File: config.mk
export PLATFORM = asap7
export DESIGN_NAME = note_sequencer
export DESIGN_NICKNAME = d
export VERILOG_FILES = /design/src/rtl/note_seq_pkg.sv /design/src/rtl/note_sequencer_step_table.sv /design/src/rtl/note_sequencer.sv
export SDC_FILE = /design/constraint.sdc
export NUM_CORES = 1
export LEC_CHECK = 0
export ABC_AREA = 1
export BUFFER_PORTS_ARGS = -buffer_cell BUFx2_ASAP7_75t_R
export CAP_MARGIN = 0
export CORE_MARGIN = 1
export CORE_UTILIZATION = 64
export CORNER = TC
export CTS_BUF_LIST = BUFx2_ASAP7_75t_R BUFx4_ASAP7_75t_R BUFx8_ASAP7_75t_R
export DETAILED_ROUTE_END_ITERATION = 10
export GPL_ROUTABILITY_DRIVEN = 1
export GPL_TIMING_DRIVEN = 0
export PLACE_DENSITY = 0.84
export SYNTH_ARGS = -nofsm -noshare
export SYNTH_HDL_FRONTEND = slang
export SYNTH_HIERARCHICAL = 1
export SYNTH_MINIMUM_KEEP_SIZE = 0
export SYNTH_SLANG_ARGS = --single-unit
export TNS_END_PERCENT = 1
File: constraint.sdc
# times in ps, capacitances in fF
create_clock -name clk -period 510 [get_ports clk]
set_input_delay 51 -clock clk [delete_from_list [all_inputs] [get_ports clk]]
set_output_delay 51 -clock clk [all_outputs]
set_load 1 [all_outputs]
File: src/rtl/note_seq_pkg.sv
// note_seq_pkg: shared types and constants for the note sequencer.
//   state_t   - sequencer FSM states
//   phase_t   - which generator register the current write targets
//   NOTE_ADDR_DEF / VOL_ADDR_DEF - default generator register addresses
//   *_MSB / *_LSB - bit fields of a 10-bit step-table entry {volume, note}
package note_seq_pkg;

    typedef enum logic [2:0] {
        IDLE,
        SETUP,
        STROBE,
        HOLD,
        WAIT
    } state_t;

    typedef enum logic {
        NOTE,
        VOL
    } phase_t;

    localparam logic [2:0] NOTE_ADDR_DEF = 3'd0;
    localparam logic [2:0] VOL_ADDR_DEF  = 3'd1;

    localparam int ENTRY_W  = 10;
    localparam int VOL_MSB  = 9;
    localparam int VOL_LSB  = 5;
    localparam int NOTE_MSB = 4;
    localparam int NOTE_LSB = 0;

endpackage

File: src/rtl/note_sequencer_step_table.sv
// step_table: DEPTH x ENTRY_W register file holding {volume, note} steps.
//   clk, rst   - clock, synchronous active-high clear of every entry
//   en         - clock enable; writes are ignored while low
//   we, wr_idx, wr_data - synchronous write port
//   rd_idx, rd_data     - combinational read port (returns pre-write contents
//                         in the cycle of a same-index write)
module step_table
    import note_seq_pkg::*;
#(
    parameter int DEPTH = 16
) (
    input  logic                     clk,
    input  logic                     rst,
    input  logic                     en,
    input  logic                     we,
    input  logic [$clog2(DEPTH)-1:0] wr_idx,
    input  logic [ENTRY_W-1:0]       wr_data,
    input  logic [$clog2(DEPTH)-1:0] rd_idx,
    output logic [ENTRY_W-1:0]       rd_data
);

    logic [ENTRY_W-1:0] mem [DEPTH];

    always_ff @(posedge clk) begin
        if (rst) begin
            for (int i = 0; i < DEPTH; i++) begin
                mem[i] <= '0;
            end
        end else if (en && we) begin
            mem[wr_idx] <= wr_data;
        end
    end

    assign rd_data = mem[rd_idx];

endmodule

File: src/rtl/note_sequencer.sv
// note_sequencer: plays a step table into signal_generator's register port.
// Each tempo step issues two register writes (note, then volume), each made
// of one setup cycle, STROBE_LEN strobe cycles and one hold cycle.
//   clk, rst     - clock, synchronous active-high reset
//   en           - clock enable; all state and outputs hold while low
//   load_we, load_idx, load_data - step-table write port ({vol, note})
//   run          - level; play while high, stop after the current burst
//   seq_len      - index of the last step before wrapping to 0
//   tempo        - step period is (tempo+1)*PRESCALE cycles
//   write_strobe, address, data - generator register-write port
//   busy         - high whenever the FSM is not IDLE
//   step_idx     - step currently playing
//   step_pulse   - one-cycle pulse in the first cycle of each burst
module note_sequencer
    import note_seq_pkg::*;
#(
    parameter int         DEPTH      = 16,
    parameter int         STROBE_LEN = 2,
    parameter int         PRESCALE   = 4,
    parameter logic [2:0] NOTE_ADDR  = NOTE_ADDR_DEF,
    parameter logic [2:0] VOL_ADDR   = VOL_ADDR_DEF
) (
    input  logic                     clk,
    input  logic                     rst,
    input  logic                     en,
    input  logic                     load_we,
    input  logic [$clog2(DEPTH)-1:0] load_idx,
    input  logic [ENTRY_W-1:0]       load_data,
    input  logic                     run,
    input  logic [$clog2(DEPTH)-1:0] seq_len,
    input  logic [7:0]               tempo,
    output logic                     write_strobe,
    output logic [2:0]               address,
    output logic [4:0]               data,
    output logic                     busy,
    output logic [$clog2(DEPTH)-1:0] step_idx,
    output logic                     step_pulse
);

    localparam int IDX_W  = $clog2(DEPTH);
    localparam int CNT_W  = $clog2(256 * PRESCALE);
    localparam int SCNT_W = (STROBE_LEN > 1) ? $clog2(STROBE_LEN) : 1;
    localparam int FLD_W  = VOL_MSB - VOL_LSB + 1;

    function automatic logic [CNT_W-1:0] sat_dec(input logic [CNT_W-1:0] v);
        return (v == '0) ? '0 : v - CNT_W'(1);
    endfunction

    // Counter reload value: one less than the step period, so the counter
    // reaches zero in the last cycle of the period.
    function automatic logic [CNT_W-1:0] period_last(input logic [7:0] t);
        return CNT_W'((32'(t) + 32'd1) * 32'(PRESCALE) - 32'd1);
    endfunction

    state_t            state, state_n;
    phase_t            phase, phase_n;
    logic [SCNT_W-1:0] scnt, scnt_n;
    logic [CNT_W-1:0]  cnt, cnt_n;
    logic [CNT_W-1:0]  period, period_n;
    logic [IDX_W-1:0]  idx_n, next_idx, rd_idx;
    logic [FLD_W-1:0]  vol_q, vol_n;
    logic [ENTRY_W-1:0] rd_data;
    logic              strobe_n, pulse_n, start;
    logic [2:0]        addr_n;
    logic [4:0]        data_n;

    step_table #(
        .DEPTH (DEPTH)
    ) u_table (
        .clk     (clk),
        .rst     (rst),
        .en      (en),
        .we      (load_we),
        .wr_idx  (load_idx),
        .wr_data (load_data),
        .rd_idx  (rd_idx),
        .rd_data (rd_data)
    );

    // The table is read for the step about to start: step 0 from IDLE,
    // otherwise the successor of the current step. Using >= lets a seq_len
    // lowered below the playing index wrap straight back to 0.
    always_comb begin
        next_idx = (step_idx >= seq_len) ? '0 : step_idx + IDX_W'(1);
        rd_idx   = (state == IDLE) ? '0 : next_idx;
    end

    always_comb begin
        state_n  = state;
        phase_n  = phase;
        scnt_n   = scnt;
        cnt_n    = sat_dec(cnt);
        period_n = period;
        idx_n    = step_idx;
        vol_n    = vol_q;
        strobe_n = 1'b0;
        addr_n   = address;
        data_n   = data;
        pulse_n  = 1'b0;
        start    = 1'b0;

        unique case (state)
            IDLE: begin
                if (run) begin
                    // tempo is captured only here; later steps reuse it
                    period_n = period_last(tempo);
                    start    = 1'b1;
                end
            end
            SETUP: begin
                state_n  = STROBE;
                strobe_n = 1'b1;
                scnt_n   = SCNT_W'(STROBE_LEN - 1);
            end
            STROBE: begin
                if (scnt == '0) begin
                    state_n = HOLD;
                end else begin
                    scnt_n   = scnt - SCNT_W'(1);
                    strobe_n = 1'b1;
                end
            end
            HOLD: begin
                if (phase == NOTE) begin
                    phase_n = VOL;
                    state_n = SETUP;
                    addr_n  = VOL_ADDR;
                    data_n  = vol_q;
                end else begin
                    state_n = WAIT;
                end
            end
            WAIT: begin
                if (!run) begin
                    state_n = IDLE;
                end else if (cnt == '0) begin
                    start = 1'b1;
                end
            end
            default: begin
                state_n = IDLE;
            end
        endcase

        // Burst start: the note goes out immediately, so only the volume
        // field needs holding until the second write.
        if (start) begin
            state_n = SETUP;
            phase_n = NOTE;
            idx_n   = rd_idx;
            vol_n   = rd_data[VOL_MSB:VOL_LSB];
            addr_n  = NOTE_ADDR;
            data_n  = rd_data[NOTE_MSB:NOTE_LSB];
            pulse_n = 1'b1;
            cnt_n   = period_n;
        end
    end

    always_ff @(posedge clk) begin
        if (rst) begin
            state        <= IDLE;
            phase        <= NOTE;
            scnt         <= '0;
            cnt          <= '0;
            period       <= '0;
            vol_q        <= '0;
            step_idx     <= '0;
            write_strobe <= 1'b0;
            address      <= '0;
            data         <= '0;
            busy         <= 1'b0;
            step_pulse   <= 1'b0;
        end else if (en) begin
            state        <= state_n;
            phase        <= phase_n;
            scnt         <= scnt_n;
            cnt          <= cnt_n;
            period       <= period_n;
            vol_q        <= vol_n;
            step_idx     <= idx_n;
            write_strobe <= strobe_n;
            address      <= addr_n;
            data         <= data_n;
            busy         <= (state_n != IDLE);
            step_pulse   <= pulse_n;
        end
    end

endmodule

==> results of run 1 <==
[logic make-up after synthesis]
group                  count (synthesis)
XOR/XNOR                               4
other                                  1
AND/OR/NAND/NOR                      429
buffers and inverters                178
flip-flops                           203
AO/OA/AOI/OAI                        438
[worst paths after layout]
check,endpoint,cells past startpoint
setup / recovery,data[1],16
hold / removal,step_pulse,3
setup reg to reg,data[1],16
hold reg to reg,u_table/mem[2][9],1
[per-layer routing]
metal | wire [µm] | share of wire (%) | vias to the layer above | global-route usage, %
M1 | - | - | 4435 | -
M2 | 1320 | 36 | 6490 | 32.3
M3 | 1800 | 49 | 756 | 26.3
M4 | 456 | 12 | 83 | 2.38
M5 | 104 | 2.8 | 0 | 2.51
M6 | 0 | 0 | 0 | 0
M7 | 0 | 0 | - | 0
[synthesized netlist by cell type, types with 4 or more instances]
master,instances
AND2x2,22
AND3x1,21
AO21x1,37
AOI21x1,151
BUFx2,83
BUFx3,25
DFFHQNx1,203
INVx1,59
NAND2x1,132
NAND3x1,166
NOR2x1,60
NOR3x1,4
OA211x2,8
OA21x2,4
OAI21x1,229
OR3x1,16
[per-stage QoR]
stage	setup slack (ps)	hold WS (ps)	utilization, %	cells	power (mW)
after floorplan	126	49.8	-	1254	0.801
after detailed placement	78.1	51.6	67.3	1407	0.845
final	71.5	11.2	70.2	1478	1.20
after global placement	77.8	51.2	67.3	1407	0.841
after global routing	53.0	8.07	70.2	1478	1.23
after CTS	75.9	0.0525	69.9	1468	1.20
[cell type report]
class | count | area (µm²) | share of cell area, %
Tap cell | 120 | 3.50 | 1.88
Timing Repair Buffer | 59 | 4.30 | 2.31
Tie cell | 2 | 0.0875 | 0.0470
Multi-Input combinational cell | 871 | 101 | 54.3
Sequential cell | 203 | 59.2 | 31.8
Buffer | 115 | 9.29 | 4.99
Inverter | 63 | 2.83 | 1.52
Clock inverter | 4 | 0.277 | 0.149
Clock buffer | 41 | 5.53 | 2.97
[worst max-delay path, delay by kind of cell (launching register included)]
kind / cells / cell delay (ps)
buffers and inverters: 5 / 150
DFF: 1 / 54
AOI/OAI and AO/OA: 3 / 70
and+or+nand+nor: 8 / 136
[state kept, by name, summed over array words and instances (netlist names)]
name,cells
write_strobe,1
step_idx,4
u_table/mem,160
scnt,1
step_pulse,1
vol_q,5
data,5
cnt,10
busy,1
period,10
state,3
address,1
phase,1
[power groups by stage]
stage,logic [mW],registers [mW],clock network [mW]
3_3_place_gp,0.317,0.524,0
2_1_floorplan,0.278,0.523,0
5_1_grt,0.339,0.509,0.382
6_report,0.326,0.509,0.366
3_5_place_dp,0.320,0.525,0
4_1_cts,0.323,0.509,0.366
==> impl_metrics.tcl, run 1 <==
set metrics [dict create \
    nFillCells 1349 \
    wl_per_cell_um 2.49 \
    synth-xor-area-share_pct 0.372 \
    drc 0 \
    synth_fa_ha_area_share_pct 0 \
    syn_inst 1253 \
    synth.distinct_cells 34 \
    grt_pass1_vias 10576 \
    yosys.area_share.simple_pct 29.1 \
    worstSetupStartpoint "step_idx[3]" \
    synth_compound_area_share_pct 29.1 \
    via_count 11764 \
    rsz0062_at_grt "false" \
    clock-root-buffer "BUFx4" \
    critPathMostFrequentCell "NAND2x1" \
    pin_count 46 \
    ys_seq_elements 203 \
    worstPathArrival_ps 522 \
    slowest_stage "DFFHQNx1" \
    p_per_area_nw_per_um2 6450 \
    syn2layout_area_growth_pct 7.91 \
    end_kind "flip-flop" \
    hold_buffers 16 \
    drt_first_pass_iters 6 \
    swShare_pct 33.1 \
    min_from "rst" \
    nets 1371 \
    core_um2 265 \
    layout_common_cells "229 x OAI21x1, 203 x DFFHQNx1, 166 x NAND3x1" \
    yosysTopAreaCell "DFFHQNx1" \
    synthTopCellsByArea "DFFHQNx1 34%, OAI21x1 15%, NAND3x1 15%" \
    cts_tree "done" \
    cp_data_required_time_ps 593 \
    max_freq_ghz 2.28 \
    place_hpwl_um 2740 \
    tightest_slew_ps 134 \
    period_needed_ps 438 \
    slew_headroom_pct 58.1 \
    rrSetupSlack_ps 72 \
    r2r-start "step_idx[3]" \
    maxCapViolations 0 \
    die_w_um 18.4 \
    drt-initial-drc-count 193 \
    postSynthAreaPerCell_um2 0.138 \
    drive_gt1_share_pct 19.7 \
    yosysWarnings 33 \
    p_seq_share_pct 42.4 \
    cp-start-kind "flip-flop" \
    yosys_most_used_dff "DFFHQNx1" \
    synth.top_cell.area_share_pct 34.3 \
    status "complete, no violations" \
    final.setup.tns_ps 0 \
    hold_viol 0 \
    grt_util_all_layers_pct 13.0 \
    clock_latency_ps 98 \
    final_common_cell "OAI21x1" \
    vdd_ir_drop_max_mv 5.42 \
    p_switching_mw 0.397 \
    rows 60 \
    fp.dieH_um 18.4 \
    die_area_um2 339 \
    yosysSeqAreaShare_pct 34.3 \
    fin_worst_skew_ps 7.49 \
    grt_pass1_wl_um 5670 \
    cts_resized 0 \
    place.gp.congestion 0.591 \
    io_buffers 33 \
    grt_max_degree 13 \
    finalSetupViolations 0 \
    wl_um 3680 \
    p_leak_nw 161 \
    synth_comb_area_leader "simple AND/OR/NAND/NOR gates" \
    async_flop_share_pct 0 \
    cts_setup_buffers 0 \
    combPwrFrac_pct 27.1 \
    grt_overflow 0 \
    cp_cell_sequence "INVx1, AO32x1, BUFx2, NOR3x1, BUFx2, INVx2, BUFx2, NAND2x1, AOI21x1, AOI21x1, NAND2x1, NAND2x1, NAND3x1, NAND2x1, NOR2x1, NOR2x1" \
    viasPerCell 7.96 \
    crit_path_max_incr_delay_ps 54 \
    htree_levels 1 \
    crit_fanout 10 \
    cts-buffers-inserted 25 \
    slew_viol_final 0 \
    clkSinkCount 203 \
    clock_path_buffers 3 \
    place_area_um2 178 \
    netlist_area_um2 172 \
    post-route-period-util_pct 86.0 \
    crit_type "reg2reg" \
    final_area_um2 186 \
    clockPowerShare_pct 30.5 \
    antenna_cells 0 \
    clk_pin_slew_ps 15 \
    final_antenna_net_count 0 \
    initial_core_util_pct 65.0 \
    p_int_mw 0.803 \
    min_path_type "in2reg" \
]
(Power assumes the default switching activity.)
==> run 2: changes to the inputs <==
Settings changed: CORE_ASPECT_RATIO set to 0.7.
==> impl_metrics.tcl, run 2 (synthesized netlist as in run 1, its figures left out) <==
set metrics [dict create \
    finalSetupViolations 0 \
    antenna_cells 0 \
    nets 1370 \
    min_path_type "in2reg" \
    io_buffers 33 \
    final.setup.tns_ps 0 \
    grt_util_all_layers_pct 13.7 \
    final-seq-area_um2 59.2 \
    grt_overflow 0 \
    wl_um 3840 \
    p_switching_mw 0.403 \
    cts_tree "done" \
    end_kind "flip-flop" \
    swShare_pct 32.9 \
    layout_setup_ws_ps 65.0 \
    final_antenna_net_count 0 \
    slew_headroom_pct 59.4 \
    htree_levels 1 \
    clock_latency_ps 99 \
    nFillCells 1325 \
    place.gp.congestion 0.657 \
    clockPowerShare_pct 31.5 \
    r2r_cells 15 \
    period_needed_ps 445 \
    clk_pin_slew_ps 17 \
    grt_pass1_vias 10625 \
    crit_path_max_incr_delay_ps 67 \
    worstPathArrival_ps 536 \
    viasPerCell 8.25 \
    max_freq_ghz 2.25 \
    cp_cell_sequence "AO22x1, AOI21x1, NOR3x1, BUFx2, INVx2, BUFx2, NOR2x1, OAI21x1, AOI21x1, NAND2x1, NAND2x1, NAND3x1, NAND2x1, NOR2x1, NOR2x1" \
    rrSetupSlack_ps 65 \
    p_leak_nw 162 \
    final_common_cell "OAI21x1" \
    drt_first_pass_iters 6 \
    layout_common_cells "229 x OAI21x1, 203 x DFFHQNx1, 166 x NAND3x1" \
    fp.dieH_um 15.7 \
    r2r_end "data[2]" \
    status "complete, no violations" \
    crit_type "reg2reg" \
    die_w_um 21.6 \
    cts-buffers-inserted 24 \
    combPwrFrac_pct 26.9 \
    fin_worst_skew_ps 7.53 \
    clock_path_buffers 3 \
    syn2layout_area_growth_pct 7.73 \
    cp-start-kind "flip-flop" \
    p_int_mw 0.822 \
    multi_input_comb_area_um2 101 \
    rows 50 \
    clock-root-buffer "BUFx4" \
    tightest_slew_ps 130 \
    core_um2 264 \
    drive_gt1_share_pct 19.5 \
    largest_reg_flops 160 \
    vdd_ir_drop_max_mv 2.28 \
    wl_per_cell_um 2.64 \
    grt_max_degree 12 \
    clkSinkCount 203 \
    p_per_area_nw_per_um2 6600 \
    endpoint "data[2]" \
    place_ws_ps 75.2 \
    die_area_um2 340 \
    crit_fanout 10 \
    p_seq_share_pct 41.5 \
    drt-initial-drc-count 269 \
    top_regs "u_table/mem: 160 flops, cnt: 10 flops, period: 10 flops" \
    r2r-start "step_idx[1]" \
    initial_core_util_pct 65.3 \
    pin_count 46 \
    drc 0 \
    slew_viol_final 0 \
    hold_viol 0 \
    worstSetupStartpoint "step_idx[1]" \
    max_flop_register "u_table/mem" \
    rsz0062_at_grt "false" \
    post-route-period-util_pct 87.2 \
    place_hpwl_um 2790 \
    grt_pass1_wl_um 5790 \
    slowest_stage "DFFHQNx1" \
    via_count 11993 \
    maxCapViolations 0 \
    cp_data_required_time_ps 601 \
]
run 2: cell count changes in the layout (fill, tap and decap cells not counted):
cell   delta
BUFx2     -6
BUFx8     +5
INVx3     -3
INVx2     -1
INVx5     +1
run 2: metal layers:
layer	track usage [%]	vias to the layer above	wire length (µm)
M7	0	-	0
M6	0	0	2
M5	2.15	2	100
M4	3.82	105	583
M3	25.2	866	1710
M2	35.8	6590	1440
M1	-	4430	-
run 2: worst max-delay path, delay by kind of cell (launching register included):
kind,cells,cell delay (ps)
buffers and inverters,3,108
AND/OR/NAND/NOR,8,150
AO/OA/AOI/OAI,4,104
flip-flops,1,67
run 2: cell type report:
type                    instances  area share [%]
tie cells                       2          0.0471
multi-input cells             871            54.4
inverters                      63            1.52
flip-flops and latches        203            31.9
well taps                     100            1.57
clock buffers                  40            3.21
clock inverters                 1          0.0549
repair buffers                 59            2.32
plain buffers                 115            5.00
run 2: how the worst min path moves through the flow:
stage / start / end / slack, ps / cells past startpoint
floorplan: u_table/mem[10][2] / u_table/mem[10][2] / 50 / 1
CTS: tempo[7] / period[9] / 2 / 3
global placement: u_table/mem[14][9] / u_table/mem[14][9] / 51 / 1
finish: rst / step_pulse / 8 / 3
detailed placement: u_table/mem[2][6] / u_table/mem[2][6] / 52 / 1
global route: rst / step_pulse / 4 / 3
run 2: per-stage QoR:
step	instances	total power, mW	cell area (µm²)	hold slack (ps)	utilization [%]
2_1_floorplan	1254	0.801	172	49.8	-
3_3_place_gp	1387	0.844	178	51.1	67.4
3_5_place_dp	1387	0.848	178	51.5	67.4
4_1_cts	1446	1.22	185	1.54	70.2
5_1_grt	1454	1.25	186	4.44	70.4
6_report	1454	1.23	186	7.66	70.4
run 2: power groups by stage:
| stage | clock, mW | sequential (mW) | combinational (mW) |
|---|---|---|---|
| final | 0.386 | 0.509 | 0.330 |
| after floorplan | 0 | 0.523 | 0.278 |
| after global routing | 0.403 | 0.509 | 0.342 |
| after CTS | 0.386 | 0.509 | 0.326 |
| after detailed placement | 0 | 0.525 | 0.323 |
| after global placement | 0 | 0.524 | 0.319 |
run 2: timing repair:
item / 4_1_cts / 5_1_grt
setup buffers: 0 / 0
endpoints found under the hold margin: 50 / 8
endpoints found under the setup margin: 0 / 0
gates resized for setup: 0 / 0
hold buffers: 18 / 8
==> run 3: changes to the inputs <==
Settings changed: CORE_MARGIN 1 to 1.5, CORE_UTILIZATION 64 to 65, PLACE_DENSITY 0.84 to 0.85.
Clock period 510 ps to 550 ps, I/O delays scaled along.
==> impl_metrics.tcl, run 3 (synthesized netlist as in run 1, its figures left out) <==
set metrics [dict create \
    m3_length_um 1650 \
    slew_viol_final 0 \
    wl_um 3740 \
    cp_cell_sequence "AO22x1, AOI21x1, NOR3x1, BUFx2, INVx2, BUFx2, NOR2x1, OAI21x1, AOI21x1, NAND2x1, NAND2x1, NAND3x1, NAND2x1, NOR2x1, NOR2x1" \
    grt_pass1_wl_um 5740 \
    crit_family "simple AND/OR/NAND/NOR gates" \
    wl_per_cell_um 2.59 \
    clock-root-buffer "BUFx4" \
    grt_overflow 0 \
    max_freq_ghz 2.25 \
    dr_wl_m4_um 527 \
    finalSetupViolations 0 \
    drive_gt1_share_pct 18.7 \
    maxCapViolations 0 \
    rows 50 \
    clk_pin_slew_ps 16 \
    grt_util_all_layers_pct 12.0 \
    place_hpwl_um 2800 \
    drc 0 \
    top_regs "u_table/mem: 160 flops, cnt: 10 flops, period: 10 flops" \
    clock_latency_ps 98 \
    layout_common_cells "229 x OAI21x1, 203 x DFFHQNx1, 166 x NAND3x1" \
    initial_core_util_pct 65.7 \
    timing.hold.ws_ps 4.14 \
    htree_levels 1 \
    p_leak_nw 160 \
    grt_pass1_vias 10459 \
    crit_fanout 10 \
    crit_path_max_incr_delay_ps 66 \
    antenna_cells 0 \
    drt-m2-wl_um 1440 \
    clkSinkCount 203 \
    cts_tree "done" \
    cp_data_required_time_ps 640 \
    clock_path_buffers 3 \
    tightest_slew_ps 128 \
    core_um2 262 \
    die_w_um 22.5 \
    slew_headroom_pct 59.9 \
    place.gp.congestion 0.648 \
    finalNonFillerCells 1441 \
    cp-start-kind "flip-flop" \
    via_count 11773 \
    hold_viol 0 \
    cts_setup_buffers 0 \
    nFillCells 1356 \
    syn2layout_area_growth_pct 6.93 \
    status "complete, no violations" \
    final_common_cell "OAI21x1" \
    fp.dieH_um 16.6 \
    vdd_ir_drop_max_mv 2.27 \
    nets 1359 \
    dpl.cell_count 1387 \
    largest_reg_flops 160 \
    period_needed_ps 445 \
    drt-initial-drc-count 279 \
    fin_worst_skew_ps 8.01 \
    die_area_um2 374 \
    final.setup.tns_ps 0 \
    dr.max_layer_used "M5" \
    worstPathArrival_ps 535 \
    cts-buffers-inserted 24 \
    min_path_type "in2reg" \
    post-route-period-util_pct 80.8 \
    max_flop_register "u_table/mem" \
    fin_util_pct 70.2 \
    crit_type "reg2reg" \
    rsz0062_at_grt "false" \
    pin_count 46 \
    end_kind "flip-flop" \
    final_antenna_net_count 0 \
    drt_first_pass_iters 4 \
    io_buffers 33 \
    viasPerCell 8.17 \
    grt_max_degree 12 \
    p_per_area_nw_per_um2 6010 \
    cp_num_buf_inv 3 \
    slowest_stage "DFFHQNx1" \
]
[run 3: metrics by stage]
stage | setup WS [ps] | power [mW] | area [µm²]
final | 105 | 1.11 | 184
after global routing | 89.6 | 1.14 | 184
after detailed placement | 113 | 0.785 | 178
after CTS | 111 | 1.11 | 184
after global placement | 120 | 0.782 | 178
after floorplan | 166 | 0.743 | 172
[run 3: repair_timing]
action	in CTS	in global routing
endpoints found under the hold margin	13	14
hold buffers	11	4
gates resized for setup	0	0
[run 3: path summary, 6_finish.rpt]
kind,startpoint,endpoint,slack [ps],cells past startpoint
min,load_data[6],u_table/mem[6][6],4,3
max reg2reg,step_idx[1],data[2],105,15
max,step_idx[1],data[2],105,15
min reg2reg,u_table/mem[10][8],u_table/mem[10][8],51,1
[run 3: power breakdown]
| group | total [mW] | internal [mW] | leakage, nW | switching (mW) |
|---|---|---|---|---|
| Clock | 0.333 | 0.182 | 7.08 | 0.152 |
| Sequential | 0.472 | 0.461 | 44.6 | 0.0114 |
| Combinational | 0.303 | 0.0994 | 108 | 0.203 |
| Total | 1.11 | 0.742 | 160 | 0.366 |
[run 3: area by class of cell]
type | count | area, µm² | area share [%]
Tie cell | 2 | 0.0875 | 0.0475
Timing Repair Buffer | 48 | 3.50 | 1.90
Buffer | 115 | 9.29 | 5.04
Inverter | 63 | 2.83 | 1.53
Multi-Input combinational cell | 871 | 101 | 54.8
Tap cell | 100 | 2.92 | 1.58
Clock buffer | 39 | 5.48 | 2.97
Sequential cell | 203 | 59.2 | 32.1
[run 3: tightest hold or removal path, delay by kind of cell]
| kind | cells | cell delay [ps] |
|---|---|---|
| buf+inv | 1 | 28 |
| simple gates | 1 | 22 |
| compound gates | 1 | 8 |
[run 3: layer usage]
layer  vias up  global-route usage (%)
M1        4406                       -
M2        6449                    31.6
M3         808                    21.8
M4         110                    2.82
M5           0                    2.42
M6           0                       0
M7           -                       0
